$ cat config.mk
export PLATFORM = asap7
export DESIGN_NAME = cpu_trace_fifo
export DESIGN_NICKNAME = d
export VERILOG_FILES = /design/src/rtl/cpu_trace_fifo.sv
export SDC_FILE = /design/constraint.sdc
export NUM_CORES = 1
export LEC_CHECK = 0
export BUFFER_PORTS_ARGS = -buffer_cell BUFx2_ASAP7_75t_R
export CORE_AREA = 1 1 41.1 41.3
export CORNER = BC
export DETAILED_ROUTE_END_ITERATION = 8
export DIE_AREA = 0 0 42.1 42.3
export GPL_TIMING_DRIVEN = 0
export PLACE_DENSITY = 0.77
export SLEW_MARGIN = 20
export SYNTH_ARGS = -nofsm -noshare
export SYNTH_HDL_FRONTEND = slang
export SYNTH_SLANG_ARGS = --single-unit
$ cat constraint.sdc
# times in ps, capacitances in fF
create_clock -name clk -period 633 [get_ports clk]
set_input_delay 31.65 -clock clk [delete_from_list [all_inputs] [get_ports clk]]
set_output_delay 31.65 -clock clk [all_outputs]
set_load 0.5 [all_outputs]
$ cat src/rtl/cpu_trace_fifo.sv
// Trace capture FIFO for the multicycle cpu. It records one {pc, wb} entry each time the PC changes and drains them on a FWFT valid/ready port.
// Optional: define CPU_TRACE_TS_EN to store a free-running timestamp with each entry and expose it on rd_ts.
module cpu_trace_fifo #(
  parameter int DEPTH = 16,
  parameter int DW    = 32,
  parameter int TS_W  = 16
) (
  input  logic                       clk,
  input  logic                       reset,
  input  logic                       clear,
  input  logic                       cap_en,
  input  logic [DW-1:0]              pc_in,
  input  logic [DW-1:0]              wb_in,
  input  logic                       rd_ready,
  output logic                       rd_valid,
  output logic [DW-1:0]              rd_pc,
  output logic [DW-1:0]              rd_wb,
`ifdef CPU_TRACE_TS_EN
  output logic [TS_W-1:0]            rd_ts,
`endif
  output logic [$clog2(DEPTH):0]     count,
  output logic                       full,
  output logic                       empty,
  output logic [15:0]                ovf_cnt
);

  localparam int AW = $clog2(DEPTH);
  localparam int CW = AW + 1;

  logic [DW-1:0] pc_mem [DEPTH];
  logic [DW-1:0] wb_mem [DEPTH];
  logic [AW-1:0] wr_ptr, rd_ptr;
  logic [CW-1:0] count_q;
  logic [15:0]   ovf_q;
  logic [DW-1:0] pc_last;
  logic          pc_last_vld;
  logic          cap_event, pop, push, drop;

`ifdef CPU_TRACE_TS_EN
  logic [TS_W-1:0] ts_mem [DEPTH];
  logic [TS_W-1:0] ts_q;
`endif

  assign empty    = (count_q == '0);
  assign full     = (count_q == CW'(DEPTH));
  assign count    = count_q;
  assign ovf_cnt  = ovf_q;
  assign rd_valid = !empty;

  assign cap_event = cap_en && (!pc_last_vld || (pc_in != pc_last));
  assign pop       = rd_valid && rd_ready;
  // A pop frees the slot the same cycle, so a full FIFO can still accept.
  assign push      = cap_event && (!full || pop);
  assign drop      = cap_event && full && !pop;

  assign rd_pc = empty ? '0 : pc_mem[rd_ptr];
  assign rd_wb = empty ? '0 : wb_mem[rd_ptr];
`ifdef CPU_TRACE_TS_EN
  assign rd_ts = empty ? '0 : ts_mem[rd_ptr];
`endif

  always_ff @(posedge clk) begin
    if (push) begin
      pc_mem[wr_ptr] <= pc_in;
      wb_mem[wr_ptr] <= wb_in;
`ifdef CPU_TRACE_TS_EN
      ts_mem[wr_ptr] <= ts_q;
`endif
    end
  end

  always_ff @(posedge clk) begin
    if (!reset || clear) begin
      wr_ptr      <= '0;
      rd_ptr      <= '0;
      count_q     <= '0;
      ovf_q       <= '0;
      pc_last     <= '0;
      pc_last_vld <= 1'b0;
    end else begin
      if (cap_event) begin
        pc_last     <= pc_in;
        pc_last_vld <= 1'b1;
      end
      if (push) wr_ptr <= wr_ptr + AW'(1);
      if (pop)  rd_ptr <= rd_ptr + AW'(1);
      count_q <= count_q + CW'(push) - CW'(pop);
      if (drop && (ovf_q != '1)) ovf_q <= ovf_q + 16'd1;
    end
  end

`ifdef CPU_TRACE_TS_EN
  always_ff @(posedge clk) begin
    if (!reset || clear) ts_q <= '0;
    else                 ts_q <= ts_q + TS_W'(1);
  end
`endif

endmodule

# Yosys cells after proc, flatten, opt, wreduce, memory -nomap -nowiden
# Memories as Yosys holds them, arrays and structs flattened. A register that Yosys moved wholly into a read port is not among the register bits.
# Index checks and enable logic that the tools add are counted.
[op_classes]
addsub = 5
eq_ne = 3
n_mux = 8
reduce_logical = 15
[op_table]
columns = ["op", "n"]
rows = [
  ["$mux W32", 2],
  ["$ne A32 B32 Y1", 1],
  ["$add A16 B1 Y16 const B", 1],
  ["$mux W4", 4],
  ["$ne A16 B16 Y1 const B", 1],
  ["$add A4 B1 Y4 const B", 2],
  ["$logic_and A1 B1 Y1", 6],
  ["$add A5 B1 Y5", 1],
  ["$eq A5 B5 Y1 const B", 1],
  ["$logic_not A1 Y1", 5],
  ["$logic_not A5 Y1", 1],
  ["$sub A5 B1 Y5", 1],
  ["$logic_or A1 B1 Y1", 3],
  ["$mux W1", 2],
]
[word_totals]
reg_bits = 62
ramBits = 1024
input_bits = 69
output_inout_bits = 88
wordCells = 39
mem_count = 2
[memory_table]
columns = ["name", "words", "word_bits", "read_ports", "rd_ports_with_merged_regs", "write_ports", "line_no", "source"]
rows = [
  ["pc_mem", 16, 32, 1, 1, 1, "30", "logic [DW-1:0] pc_mem [DEPTH];"],
  ["wb_mem", 16, 32, 1, 1, 1, "31", "logic [DW-1:0] wb_mem [DEPTH];"],
]

# Logic depth before layout (Yosys ltp)
# Gate-level depths: netlist of the first run.
[depth]
depth_word = 7
ltp_mapped = 14
ltp_nobuf = 11

# Worst setup path after synthesis of the first run
# Ideal clock, no wire load.
[synth_path]
path_type = "reg-to-reg"
start = "register pc_last[8]"
end = "register count_q[4], in the netlist count[4]"
setup_ps = 15.0
t_arrival_ps = 333.1
t_required_ps = 618.0
path_slack_ps = 284.8
path_stages_with_launch = 14
n_path_buf = 2
period_less_slack_ps = 348.2
path_cell_list = "DFFHQNx1 -> AO22x1 -> OR5x1 -> OR5x1 -> OA31x2 -> BUFx2 -> BUFx3 -> XNOR2x2 -> AND2x2 -> FAx1 -> AND4x1 -> AO21x1 -> XNOR2x2 -> AND2x2"
[synth_between]
elab_chain_len = 6
[synth_lines]
columns = ["element", "line_no", "source"]
rows = [
  ["from (decl)", "35", "logic [DW-1:0] pc_last;"],
  ["from (signal assigned)", "82", "pc_last <= pc_in;"],
  ["$ne A32 B32 Y1", "50", "assign cap_event = cap_en && (!pc_last_vld || (pc_in != pc_last));"],
  ["$logic_or A1 B1 Y1", "50", ""],
  ["$logic_and A1 B1 Y1", "50", ""],
  ["$logic_and A1 B1 Y1", "53", "assign push = cap_event && (!full || pop);"],
  ["$add A5 B1 Y5", "87", "count_q <= count_q + CW'(push) - CW'(pop);"],
  ["$sub A5 B1 Y5", "87", ""],
  ["to (signal assigned)", "87", ""],
  ["to (decl)", "33", "logic [CW-1:0] count_q;"],
]
# Every way passes these cells.
# A chain may end at the register's enable or synchronous reset.

==> metrics.md, run 1 <==
| Metric | Value |
|---|---|
| Total CTS buffers | `55` |
| Starting DRT DRC Count | `approximately 1900` |
| WP data required | `601 ps` |
| Post-CTS Setup Bufs | `0` |
| Max-slew headroom | `0.667` |
| Crit-path slowest cell | `BUFx2` |
| Via count | `66900` |
| DRT Pass-1 Iters | `7` |
| Die area | `0.00178 sq mm` |
| Chip width | `42.1 um` |
| Register bit total from synthesis | `between 1000 and 1500` |
| Setup violations, final | `0` |
| Worst Hold Slack | `7.31 ps` |
| Static leakage | `between 600 and 700 nW` |
| Simple logic cell fraction of the synthesized area | `0.233` |
| Worst Setup Slack, final | `about 210 ps` |
| Worst-path clk slew | `around 16 ps` |
| HP Start | `wb_in[27]` |
| Final HPWL DP | `19000 um` |
| Fin util | `0.535` |
| Max VDD drop | `3220 uV` |
| Max-slew violation count | `0` |
| Fill count | `8200` |
| Starting Density | `0.498` |
| Nets@finish | `between 7000 and 8000` |
| Most Frequent Cell on Critical Path | `BUFx2` |
| Mapped Nets | `6779` |
| Dominant synthesized flop cell | `DFFHQNx1` |
| R2R Path End | `count[4]` |
| Wl on M2 | `~8100 um` |
| Total gr overflow | `0` |
| IO buf count | `133` |
| Number of global-route vias before repair | `56700` |
| Routed len/inst | `3.41 um` |
| First-pass GRT wire length | `~36000 um` |
| Seq/Total Area, Yosys | `0.399` |
| Largest family of logic cells by synthesized area | `compound AO/OA/AOI/OAI gates` |
| DP Worst Slack | `237 ps` |
| M4 Wirelength | `4880 um` |
| Routed Antenna Nets | `0` |
| Site Rows | `148` |
| Final RePlAce weighted congestion | `0.650` |
| Worst Max-Slew Pin Slew | `106 ps` |
| Clock tree buffer depth | `3` |
| Worst Path Max Fanout | `10` |
| DR top layer | `M7` |
| Yosys cell types | `36` |
| Hold Path Sink | `wb_mem[8][27]` |
| Adder-Cell Fraction of Synth Area | `0.000256` |
| Syn Area/Cell | `between 0.1 and 0.15 sq um` |
| CP Class | `reg -> out` |
| Xor/xnor share of the synthesized area | `0.00687` |
| Largest net degree at the start of global routing | `28` |
| Cells after Synth | `around 6700` |
| P per Cell Area | `roughly 6700 mW/mm^2` |
| Core area | `0.00160 sq mm` |
| Period utilisation layout | `0.672` |
| Die height | `between 40 and 50 um` |
| FF-to-FF Start | `pc_last[2]` |
| Mapped cell area | `797 sq um` |
| GR Util All Layers | `0.165` |
| H-tree depth | `2` |
| Crit path DAT | `slightly below 400 ps` |
| Share of cells above drive strength 1 | `0.329` |
| Flop-to-flop setup slack | `233 ps` |
| Final TNS setup | `0 ps` |
| Compound-gate portion of the synthesized area | `0.233` |
| Post-layout min period | `426 ps` |
| Skew-Pair Late Insertion Delay | `88 ps` |
| DRC | `0` |
| Synth warnings | `1` |
| ANT cells | `0` |
| Hold Fails Final Rpt | `0` |
| FFs w/ async S/R, synth | `0` |
| Synth-to-layout area growth | `7.48%` |
| Outcome | `finished, final reports clean` |
| F_max | `2350 MHz` |
| CTS tree | `built` |
| DR vias/cell | `8.89` |
| Worst path cell trace | `BUFx2, BUFx2, BUFx2, BUFx2, OA211x2, OR3x1, AND3x1, OA21x2, BUFx2` |
| WL final | `roughly 26000 um` |
| Final Skew | `12.9 ps` |
| Maximum capacitance violations | `0` |
| CP endpoint kind | `output pin` |
| WHS Path Cells | `5` |
| CP Launch Type | `register` |
| I/O pin total | `about 160` |
| Crit path largest cell delay | `43 ps` |
| CTS root buf | `BUFx8` |
| M3 routed wirelength | `11700 um` |
| RSZ-0062 raised after global routing | `no` |
| Clock sinks | `1090` |
| R2R cell count | `13` |
| Worst min path class | `in -> reg` |
final cells by class:
cell class	instances	area [sq um]	area share
Buffer	739	56.9	0.0664
Clock buffer	83	22.1	0.0258
Clock inverter	19	1.91	0.00223
Inverter	1050	45.9	0.0536
Multi-Input combinational cell	3830	377	0.440
Sequential cell	1090	318	0.371
Tap cell	371	10.8	0.0126
Timing Repair Buffer	340	24.8	0.0289
routing by layer:
metal | global-route usage | up-vias
M1 | - | 23700
M2 | 0.373 | 35800
M3 | 0.322 | 6662
M4 | 0.0757 | 642
M5 | 0.0342 | 58
M6 | 0.00446 | 6
M7 | 0.00126 | -
cell families (layout without fill, tap and decap cells):
group | Yosys count | in the layout
adders and majority gates | 1 | 1
DFF | 1090 | 1090
AOI/OAI and AO/OA | 1817 | 1817
buffers and inverters | 1789 | 2231
and+or+nand+nor | 1979 | 1979
xor gates and xnor gates | 33 | 33
flip-flops by register name, summed over array words and instances (netlist names), named ones only:
| register | cells |
|---|---|
| pc_mem | 512 |
| pc_last_vld | 1 |
| rd_ptr | 4 |
| ovf_cnt | 16 |
| count | 5 |
| wr_ptr | 4 |
| pc_last | 32 |
| wb_mem | 512 |
per-stage QoR:
step / instance area (sq um) / instances / power [mW]
global route: 857 / 7522 / 5.79
finish: 857 / 7522 / 5.71
CTS: 857 / 7522 / 5.68
global placement: 818 / 7213 / 3.77
floorplan: 797 / 6709 / 3.60
detailed placement: 818 / 7213 / 3.78
where the power goes:
part,switching (mW),total [mW],internal (mW)
Clock,0.973,1.98,1.00
Sequential,0.0736,2.87,2.79
Combinational,0.453,0.869,0.415
Total,1.50,5.71,4.21
placed cells by master (no fill, tap or decap), drive strengths merged:
cell type and instances:
OA22 3, XNOR2 21, NOR3 3, AOI21 12, XOR2 12, AOI221 2
AO31 1, OA211 555, OR4 388, FA 1, AND4 407, AND5 4
AO21 653, OAI21 13, OAI22 4, NOR2 11, OA21 565, DFFHQN 1090
NAND2 566, AND3 289, BUF 1162, AND2 19, NAND3 1, AO22 4
CKINVDC 1, OR3 282, OR2 4, OA31 2, INV 1068, OR5 5
AOI22 1, AOI211 2
cells in the mapped netlist (all sizes together), types with 5 or more instances:
cell type | instances | area [sq um]
AND2 | 19 | 1.66
AND3 | 289 | 25.3
AND4 | 407 | 41.5
AO21 | 653 | 57.1
AOI21 | 12 | 1.40
BUF | 739 | 56.9
DFFHQN | 1090 | 318
INV | 1050 | 45.9
NAND2 | 566 | 49.7
NOR2 | 11 | 0.962
OA21 | 565 | 57.7
OA211 | 555 | 64.7
OAI21 | 13 | 1.52
OR3 | 282 | 24.7
OR4 | 388 | 39.6
OR5 | 5 | 0.583
XNOR2 | 21 | 3.56
XOR2 | 12 | 1.92
what timing repair did:
| action | in CTS | in global routing |
|---|---|---|
| hold buffers | 207 | 0 |
| endpoints found under the setup margin | 0 | 0 |
| endpoints found under the hold margin | 658 | 0 |
| resized for setup | 0 | 0 |
how the worst max path moves through the flow:
stage / startpoint / cells past startpoint / to
after global placement: pc_in[20] / 15 / count[4]
after CTS: register / 9 / rd_pc[31]
after global routing: register / 9 / rd_wb[30]
after detailed placement: pc_in[20] / 15 / count[4]
final: register / 9 / rd_wb[29]
after floorplan: pc_last[8] / 13 / count[4]
worst max-delay path, delay by kind of cell (launching register included):
family                 cells  cell delay [ps]
flip-flops                 1               35
AO/OA/AOI/OAI              2               56
AND/OR/NAND/NOR            2               38
buffers and inverters      5              159
Note: power is estimated with default switching activity, not from simulation.
==> run 2, diff against run 1 <==
--- a/config.mk
+++ b/config.mk
@@ -5,11 +5,12 @@
 export SDC_FILE = /design/constraint.sdc
 export NUM_CORES = 1
 export LEC_CHECK = 0
+export ABC_AREA = 1
 export BUFFER_PORTS_ARGS = -buffer_cell BUFx2_ASAP7_75t_R
-export CORE_AREA = 1 1 41.1 41.3
+export CORE_AREA = 1 1 40 40.2
 export CORNER = BC
 export DETAILED_ROUTE_END_ITERATION = 8
-export DIE_AREA = 0 0 42.1 42.3
+export DIE_AREA = 0 0 41 41.2
 export GPL_TIMING_DRIVEN = 0
 export PLACE_DENSITY = 0.77
 export SLEW_MARGIN = 20
==> constraint.sdc (replaced) <==
# times in ps, capacitances in fF
create_clock -name clk -period 450 [get_ports clk]
set_input_delay 22.5 -clock clk [delete_from_list [all_inputs] [get_ports clk]]
set_output_delay 22.5 -clock clk [all_outputs]
set_load 0.5 [all_outputs]
==> run 2 against run 1 <==
Clock power grew 38%. Critical endpoint is now rd_pc[10]. Clock-buffer cell count shrank 4. Synthesized cell count shrank 11%. Highest routed layer unchanged. Utilization grew 0.69 points. Cell count shrank 8.5%. Area after synthesis shrank 5.2%. Power grew 35%. Critical path type unchanged. Sequential power grew 38%. Register-to-register slack lost 130 ps.
==> metrics.md, run 2 <==
| Metric | Value |
|---|---|
| Synth cell count leaders | `1235 x OA21x2, 1216 x AO21x1, 1090 x DFFHQNx1` |
| Total CTS buffers | `54 (-1.8%)` |
| Period utilisation layout | `0.963` |
| Synth-to-layout area growth | `8.61%` |
| Worst min path class | `in -> reg` |
| Delay-heaviest family, CP | `buffers and inverters` |
| Mapped cell area | `756 sq um (-5.2%)` |
| Setup violations, final | `0 (unchanged)` |
| Largest net degree at the start of global routing | `27 (-3.6%)` |
| Most common cell after layout, fill and taps aside | `OA21x2` |
| Chip width | `41 um (-2.6%)` |
| Crit-path slowest cell | `DFFHQNx1` |
| Hold Fails Final Rpt | `0 (unchanged)` |
| Crit path largest cell delay | `38 ps (-6 ps)` |
| Outcome | `finished, final reports clean` |
| Area fraction of the dominant cell type after synthesis | `0.421 (+0.0220)` |
| Cells after Synth | `6000 (-11%)` |
| Final TNS setup | `0 ps (unchanged)` |
| Maximum capacitance violations | `0 (unchanged)` |
| Yosys cell types | `30 (-17%)` |
| Skew-Pair Late Insertion Delay | `90 ps (+2 ps)` |
| Cell with the most instances after synthesis | `OA21x2` |
| F_max | `2310 MHz` |
| Starting Density | `0.499 (+0.00115)` |
| Fill count | `7702 (-6.1%)` |
| FFs w/ async S/R, synth | `0 (unchanged)` |
| Share of cells above drive strength 1 | `0.363 (+0.0334)` |
| Placed insts | `6471 (-10%)` |
| Final RePlAce weighted congestion | `0.662 (+1.8%)` |
| Register bit total from synthesis | `1090 (unchanged)` |
| I/O pin total | `157 (unchanged)` |
| Mapped Nets | `6070 (-10%)` |
| Routed Antenna Nets | `0 (unchanged)` |
| Clock tree buffer depth | `3 (unchanged)` |
| WL final | `23700 um (-7.6%)` |
| Via count | `58600 (-12%)` |
| DRT Pass-1 Iters | `4 (-3)` |
| GR Util All Layers | `0.163 (-0.00173)` |
| First-pass GRT wire length | `32600 um (-8.4%)` |
| CP Class | `reg -> out` |
| Dominant synthesized flop cell | `DFFHQNx1` |
| Worst path cell trace | `BUFx2, INVx1, BUFx2, BUFx2, BUFx2, OA21x2, OAI21x1, AO21x1, AOI21x1, BUFx2` |
| RSZ-0062 raised after global routing | `no` |
| Final Skew | `13.8 ps (+0.902 ps)` |
| Cts hold-fix bufs | `315 (+52%)` |
| Max-slew headroom | `0.659 (-0.00805)` |
| Post-layout min period | `433 ps` |
| Starting DRT DRC Count | `1280 (-31%)` |
| CTS root buf | `BUFx8` |
| Max VDD drop | `4190 uV (+30%)` |
| Worst Max-Slew Pin Slew | `109 ps (+2.58 ps)` |
| Post-CTS Setup Bufs | `0 (unchanged)` |
| Worst Path Max Fanout | `10 (unchanged)` |
| CP endpoint kind | `output pin` |
| Most Frequent Cell on Critical Path | `BUFx2` |
| Nets@finish | `6551 (-8.7%)` |
| P per Cell Area | `9380 mW/mm^2 (+41%)` |
| Die height | `41.2 um (-2.6%)` |
| ANT cells | `0 (unchanged)` |
| Max-slew violation count | `0 (unchanged)` |
| Crit path DAT | `411 ps (+17 ps)` |
| Clock sinks | `1090 (unchanged)` |
| Core area | `0.00151 sq mm (-5.5%)` |
| Worst-path clk slew | `23 ps (+7 ps)` |
| Site Rows | `144 (-2.7%)` |
| Static leakage | `606 nW (-0.82%)` |
| Leading cell types in the layout, fill and taps excluded | `1235 x OA21x2, 1216 x AO21x1, 1090 x DFFHQNx1, 742 x BUFx2, 587 x INVx1` |
| Post-route insts no fill | `6881 (-8.5%)` |
| CTS tree | `built` |
| DR vias/cell | `8.52 (-4.2%)` |
| Fin util | `0.542 (+0.00689)` |
| H-tree depth | `2 (unchanged)` |
| Resized cells post-CTS | `0 (unchanged)` |
| Seq/Total Area, Yosys | `0.421 (+0.0220)` |
| Number of global-route vias before repair | `49700 (-12%)` |
| Synth warnings | `1 (unchanged)` |
| IO buf count | `110 (-17%)` |
| Die area | `0.00169 sq mm (-5.1%)` |
| Final HPWL DP | `16800 um (-12%)` |
| Top flop regs | `pc_mem (512), wb_mem (512), pc_last (32)` |
| Routed len/inst | `3.45 um (+1.1%)` |
| Area contributors post-synth | `DFFHQNx1 42%, OA21x2 17%, AO21x1 14%` |
| WP data required | `428 ps (-174 ps)` |
| Syn Area/Cell | `0.126 sq um (+6.0%)` |
| DRC | `0 (unchanged)` |
| Final Power | `7.70 mW (+35%)` |
| CP Launch Type | `register` |
| Total gr overflow | `0 (unchanged)` |
| Worst path bufs/invs | `6 (+1)` |
| Area leader, netlist | `DFFHQNx1` |
run 2: changes by cell type in the layout (fill, tap and decap cells not counted), moves of 37 or more:
cell	change
OA211x2	-554
NOR2x1	+496
AND4x1	-405
AOI21x1	+100
BUFx6f	+37
OA21x2	+670
OR3x1	-281
AO21x1	+563
AND3x1	-276
INVx1	-463
BUFx2	-246
OR4x1	-387
run 2: path summary, 6_finish.rpt:
path	from	to	slack (ps)	depth (start not counted)
worst max-delay path	register	rd_pc[10]	17	10
worst min-delay path	pc_in[27]	pc_mem[12][27]	0.8	5
worst max register to register	pc_last[1]	wb_mem[15][26]	107	13
worst min register to register	rd_ptr[3]	register	42	1
run 2: kinds of logic after synthesis:
group / count (synthesis) / synth area share
buffers and inverters: 1110 / 0.101
XOR/XNOR: 46 / 0.0101
AO/OA/AOI/OAI: 2609 / 0.331
flip-flops: 1090 / 0.421
adder cells (fa/ha/maj): 1 / 0.000270
AND/OR/NAND/NOR: 1144 / 0.136
run 2: layout make-up:
| type | count | area (sq um) | area share |
|---|---|---|---|
| Clock buffer | 79 | 21.8 | 0.0266 |
| Sequential cell | 1090 | 318 | 0.387 |
| Multi-Input combinational cell | 3800 | 361 | 0.440 |
| Inverter | 587 | 25.7 | 0.0313 |
| Buffer | 523 | 50.9 | 0.0620 |
| Clock inverter | 16 | 1.74 | 0.00211 |
| Tap cell | 361 | 10.5 | 0.0128 |
| Timing Repair Buffer | 425 | 31.0 | 0.0377 |
run 2: power by group:
| group | internal, mW | switching, mW |
|---|---|---|
| logic | 0.490 | 0.507 |
| clock network | 1.39 | 1.34 |
| registers | 3.89 | 0.0714 |
| total | 5.78 | 1.92 |
run 2: worst min-delay path, cell delays in order:
cell,delay [ps]
BUFx2,10
BUFx2,13
BUFx4f,14
BUFx2,23
OA21x2,20
run 2: stage by stage:
step / area [sq um] / hold slack (ps) / setup WS [ps]
after floorplan: 756 / 27.6 / 146
after global placement: 774 / 44.1 / 121
after detailed placement: 774 / 44.0 / 115
after CTS: 821 / 0.0335 / 26.4
after global routing: 821 / 0.0251 / 15.3
final: 821 / 0.808 / 16.9
run 2: per-layer routing:
metal	vias to the layer above	GRT usage	wire (um)
M1	20500	-	-
M2	31900	0.366	7690
M3	5446	0.320	10900
M4	662	0.0610	3920
M5	64	0.0477	1090
M6	6	0.00451	94
M7	-	0.00173	29
==> run 3, diff against run 2 <==
--- a/config.mk
+++ b/config.mk
@@ -5,12 +5,12 @@
 export SDC_FILE = /design/constraint.sdc
 export NUM_CORES = 1
 export LEC_CHECK = 0
-export ABC_AREA = 1
+export ABC_CLOCK_PERIOD_IN_PS = 450
 export BUFFER_PORTS_ARGS = -buffer_cell BUFx2_ASAP7_75t_R
-export CORE_AREA = 1 1 40 40.2
+export CORE_AREA = 1 1 41.1 41.3
 export CORNER = BC
 export DETAILED_ROUTE_END_ITERATION = 8
-export DIE_AREA = 0 0 41 41.2
+export DIE_AREA = 0 0 42.1 42.3
 export GPL_TIMING_DRIVEN = 0
 export PLACE_DENSITY = 0.77
 export SLEW_MARGIN = 20
==> run 3 against run 2 <==
Utilization shrank 0.38 points. Critical path type unchanged. Critical path depth shrank 1. Power grew 4.5%. Global-route usage grew 0.14 points. Sequential power grew 2%. First-iteration DRC count grew 41%. Via count grew 15%. Fmax grew 3.0%. Wire length grew 8.0%. Non-clock buffer count grew 198. Register-to-register slack lost 55 ps. Clock-buffer cell count grew 4.
==> metrics.md, run 3 (synthesis gave the netlist of run 1 again) <==
| Metric | Value |
|---|---|
| Starting Density | `0.498 (-0.00115)` |
| Wl on M2 | `8050 um (+4.6%)` |
| Setup violations, final | `0 (unchanged)` |
| Routed len/inst | `3.38 um (-2.1%)` |
| Worst Max-Slew Pin Slew | `110 ps (+0.639 ps)` |
| Max-slew headroom | `0.657 (-0.00200)` |
| DR top layer | `M7` |
| H-tree depth | `2 (unchanged)` |
| Starting DRT DRC Count | `1804 (+41%)` |
| Static leakage | `615 nW (+1.4%)` |
| First-pass GRT wire length | `35600 um (+9.3%)` |
| ANT cells | `0 (unchanged)` |
| Maximum capacitance violations | `0 (unchanged)` |
| CP endpoint kind | `output pin` |
| Worst min path class | `in -> reg` |
| Fin util | `0.538 (-0.00384)` |
| DP Worst Slack | `62.4 ps (-53.0 ps)` |
| Final instance area | `862 sq um (+5.0%)` |
| Area after DPL | `818 sq um (+5.6%)` |
| Worst path bufs/invs | `5 (-1)` |
| Number of global-route vias before repair | `57100 (+15%)` |
| Crit path largest cell delay | `44 ps (+7 ps)` |
| CTS tree | `built` |
| Post-layout min period | `420 ps (-12.7 ps)` |
| Final TNS setup | `0 ps (unchanged)` |
| Hold Fails Final Rpt | `0 (unchanged)` |
| WL final | `25600 um (+8.0%)` |
| Post-route insts no fill | `7589 (+10%)` |
| Total CTS buffers | `55 (+1.9%)` |
| DR vias/cell | `8.86 (+4.0%)` |
| Most common cell after layout, fill and taps aside | `DFFHQNx1` |
| Chip width | `42.1 um (+2.7%)` |
| P per Cell Area | `9330 mW/mm^2 (-0.47%)` |
| Max VDD drop | `4520 uV (+7.9%)` |
| Final HPWL DP | `19000 um (+13%)` |
| Clock sinks | `1090 (unchanged)` |
| Crit-path slowest cell | `BUFx2` |
| Final Power | `8.04 mW (+4.5%)` |
| Final Skew | `13.2 ps (-0.586 ps)` |
| RSZ-0062 raised after global routing | `no` |
| Worst Path Max Fanout | `10 (unchanged)` |
| Total gr overflow | `0 (unchanged)` |
| Nets@finish | `7243 (+11%)` |
| Skew-Pair Late Insertion Delay | `88 ps (-2 ps)` |
| Top flop regs | `pc_mem (512), wb_mem (512), pc_last (32)` |
| Clock tree buffer depth | `3 (unchanged)` |
| M3 routed wirelength | `11700 um (+7.6%)` |
| Worst-path clk slew | `23 ps (about the same)` |
| GR Util All Layers | `0.164 (+0.00143)` |
| Largest net degree at the start of global routing | `28 (+3.7%)` |
| Worst path cell trace | `BUFx2, BUFx2, BUFx2, BUFx2, OA211x2, OR3x1, AND3x1, OA21x2, BUFx2` |
| Die height | `42.3 um (+2.7%)` |
| I/O pin total | `157 (unchanged)` |
| Max-slew violation count | `0 (unchanged)` |
| Via count | `67200 (+15%)` |
| Core area | `0.00160 sq mm (+5.8%)` |
| Worst Setup Slack, final | `29.6 ps (+12.7 ps)` |
| Placed insts | `7213 (+11%)` |
| DRC | `0 (unchanged)` |
| FF-to-FF Start | `pc_last[2]` |
| Flop-to-flop setup slack | `51 ps (-55 ps)` |
| CTS root buf | `BUFx8` |
| Post-CTS Setup Bufs | `0 (unchanged)` |
| Synth-to-layout area growth | `8.09%` |
| Crit path DAT | `398 ps (-13 ps)` |
| CP Class | `reg -> out` |
| Period utilisation layout | `0.934 (-0.0283)` |
| F_max | `2380 MHz (+3.0%)` |
| Outcome | `finished, final reports clean` |
| Final RePlAce weighted congestion | `0.650 (-1.8%)` |
| Leading cell types in the layout, fill and taps excluded | `1090 x DFFHQNx1, 1055 x BUFx2, 1050 x INVx1, 653 x AO21x1, 565 x OA21x2` |
| HP Start | `pc_in[12]` |
| CP Launch Type | `register` |
| DRT Pass-1 Iters | `5 (+1)` |
| Worst Hold Slack | `5.54 ps (+4.73 ps)` |
| M4 Wirelength | `4840 um (+23%)` |
| Site Rows | `148 (+2.8%)` |
| Share of cells above drive strength 1 | `0.335 (-0.0272)` |
| Die area | `0.00178 sq mm (+5.4%)` |
| WP data required | `428 ps (about the same)` |
| Most Frequent Cell on Critical Path | `BUFx2` |
| IO buf count | `133 (+21%)` |
| Delay-heaviest family, CP | `buffers and inverters` |
| Routed Antenna Nets | `0 (unchanged)` |
[run 3: cell types whose count changed in the layout (fill, tap and decap cells not counted), moves of 313 or more]
cell     change
AND4x1     +405
OR4x1      +387
NOR2x1     -496
OA211x2    +554
AO21x1     -563
INVx1      +463
BUFx2      +313
OA21x2     -670
[run 3: report_power, final]
part | total [mW] | switching (mW) | internal, mW
clock network | 2.78 | 1.37 | 1.41
registers | 4.03 | 0.104 | 3.93
logic | 1.23 | 0.639 | 0.590
total | 8.04 | 2.11 | 5.93
[run 3: final cells by class]
cell class                 count  area [sq um]
sequential                  1090           318
inverter                    1050          45.9
multi-input combinational   3830           377
clock inverter                19          1.91
buffer                       739          56.9
timing repair buffer         407          29.7
tap                          371          10.8
clock buffer                  83          22.1
fill                        8193           739
[run 3: final timing paths]
check / endpoint / cells past startpoint
hold reg to reg: pc_mem[3][31] / 1
hold / removal: pc_mem[11][12] / 5
setup reg to reg: count[4] / 13
setup / recovery: rd_wb[29] / 9
[run 3: worst reg2reg max path: cells and delay by family (launching register included)]
kind	cells	stage delay, ps
AO/OA/AOI/OAI	3	63
XOR/XNOR	2	50
adder cells (fa/ha/maj)	1	29
buffers and inverters	2	60
flip-flops	1	54
AND/OR/NAND/NOR	5	129
[run 3: metal layers]
| metal | up-vias | GRT usage |
|---|---|---|
| M3 | 6776 | 0.323 |
| M7 | - | 0.00126 |
| M4 | 712 | 0.0730 |
| M1 | 23900 | - |
| M6 | 8 | 0.00289 |
| M2 | 35800 | 0.373 |
| M5 | 80 | 0.0349 |
[run 3: timing repair]
item	in CTS	in global routing
hold buffers	274	0
endpoints found under the hold margin	868	0
gates resized for setup	0	0
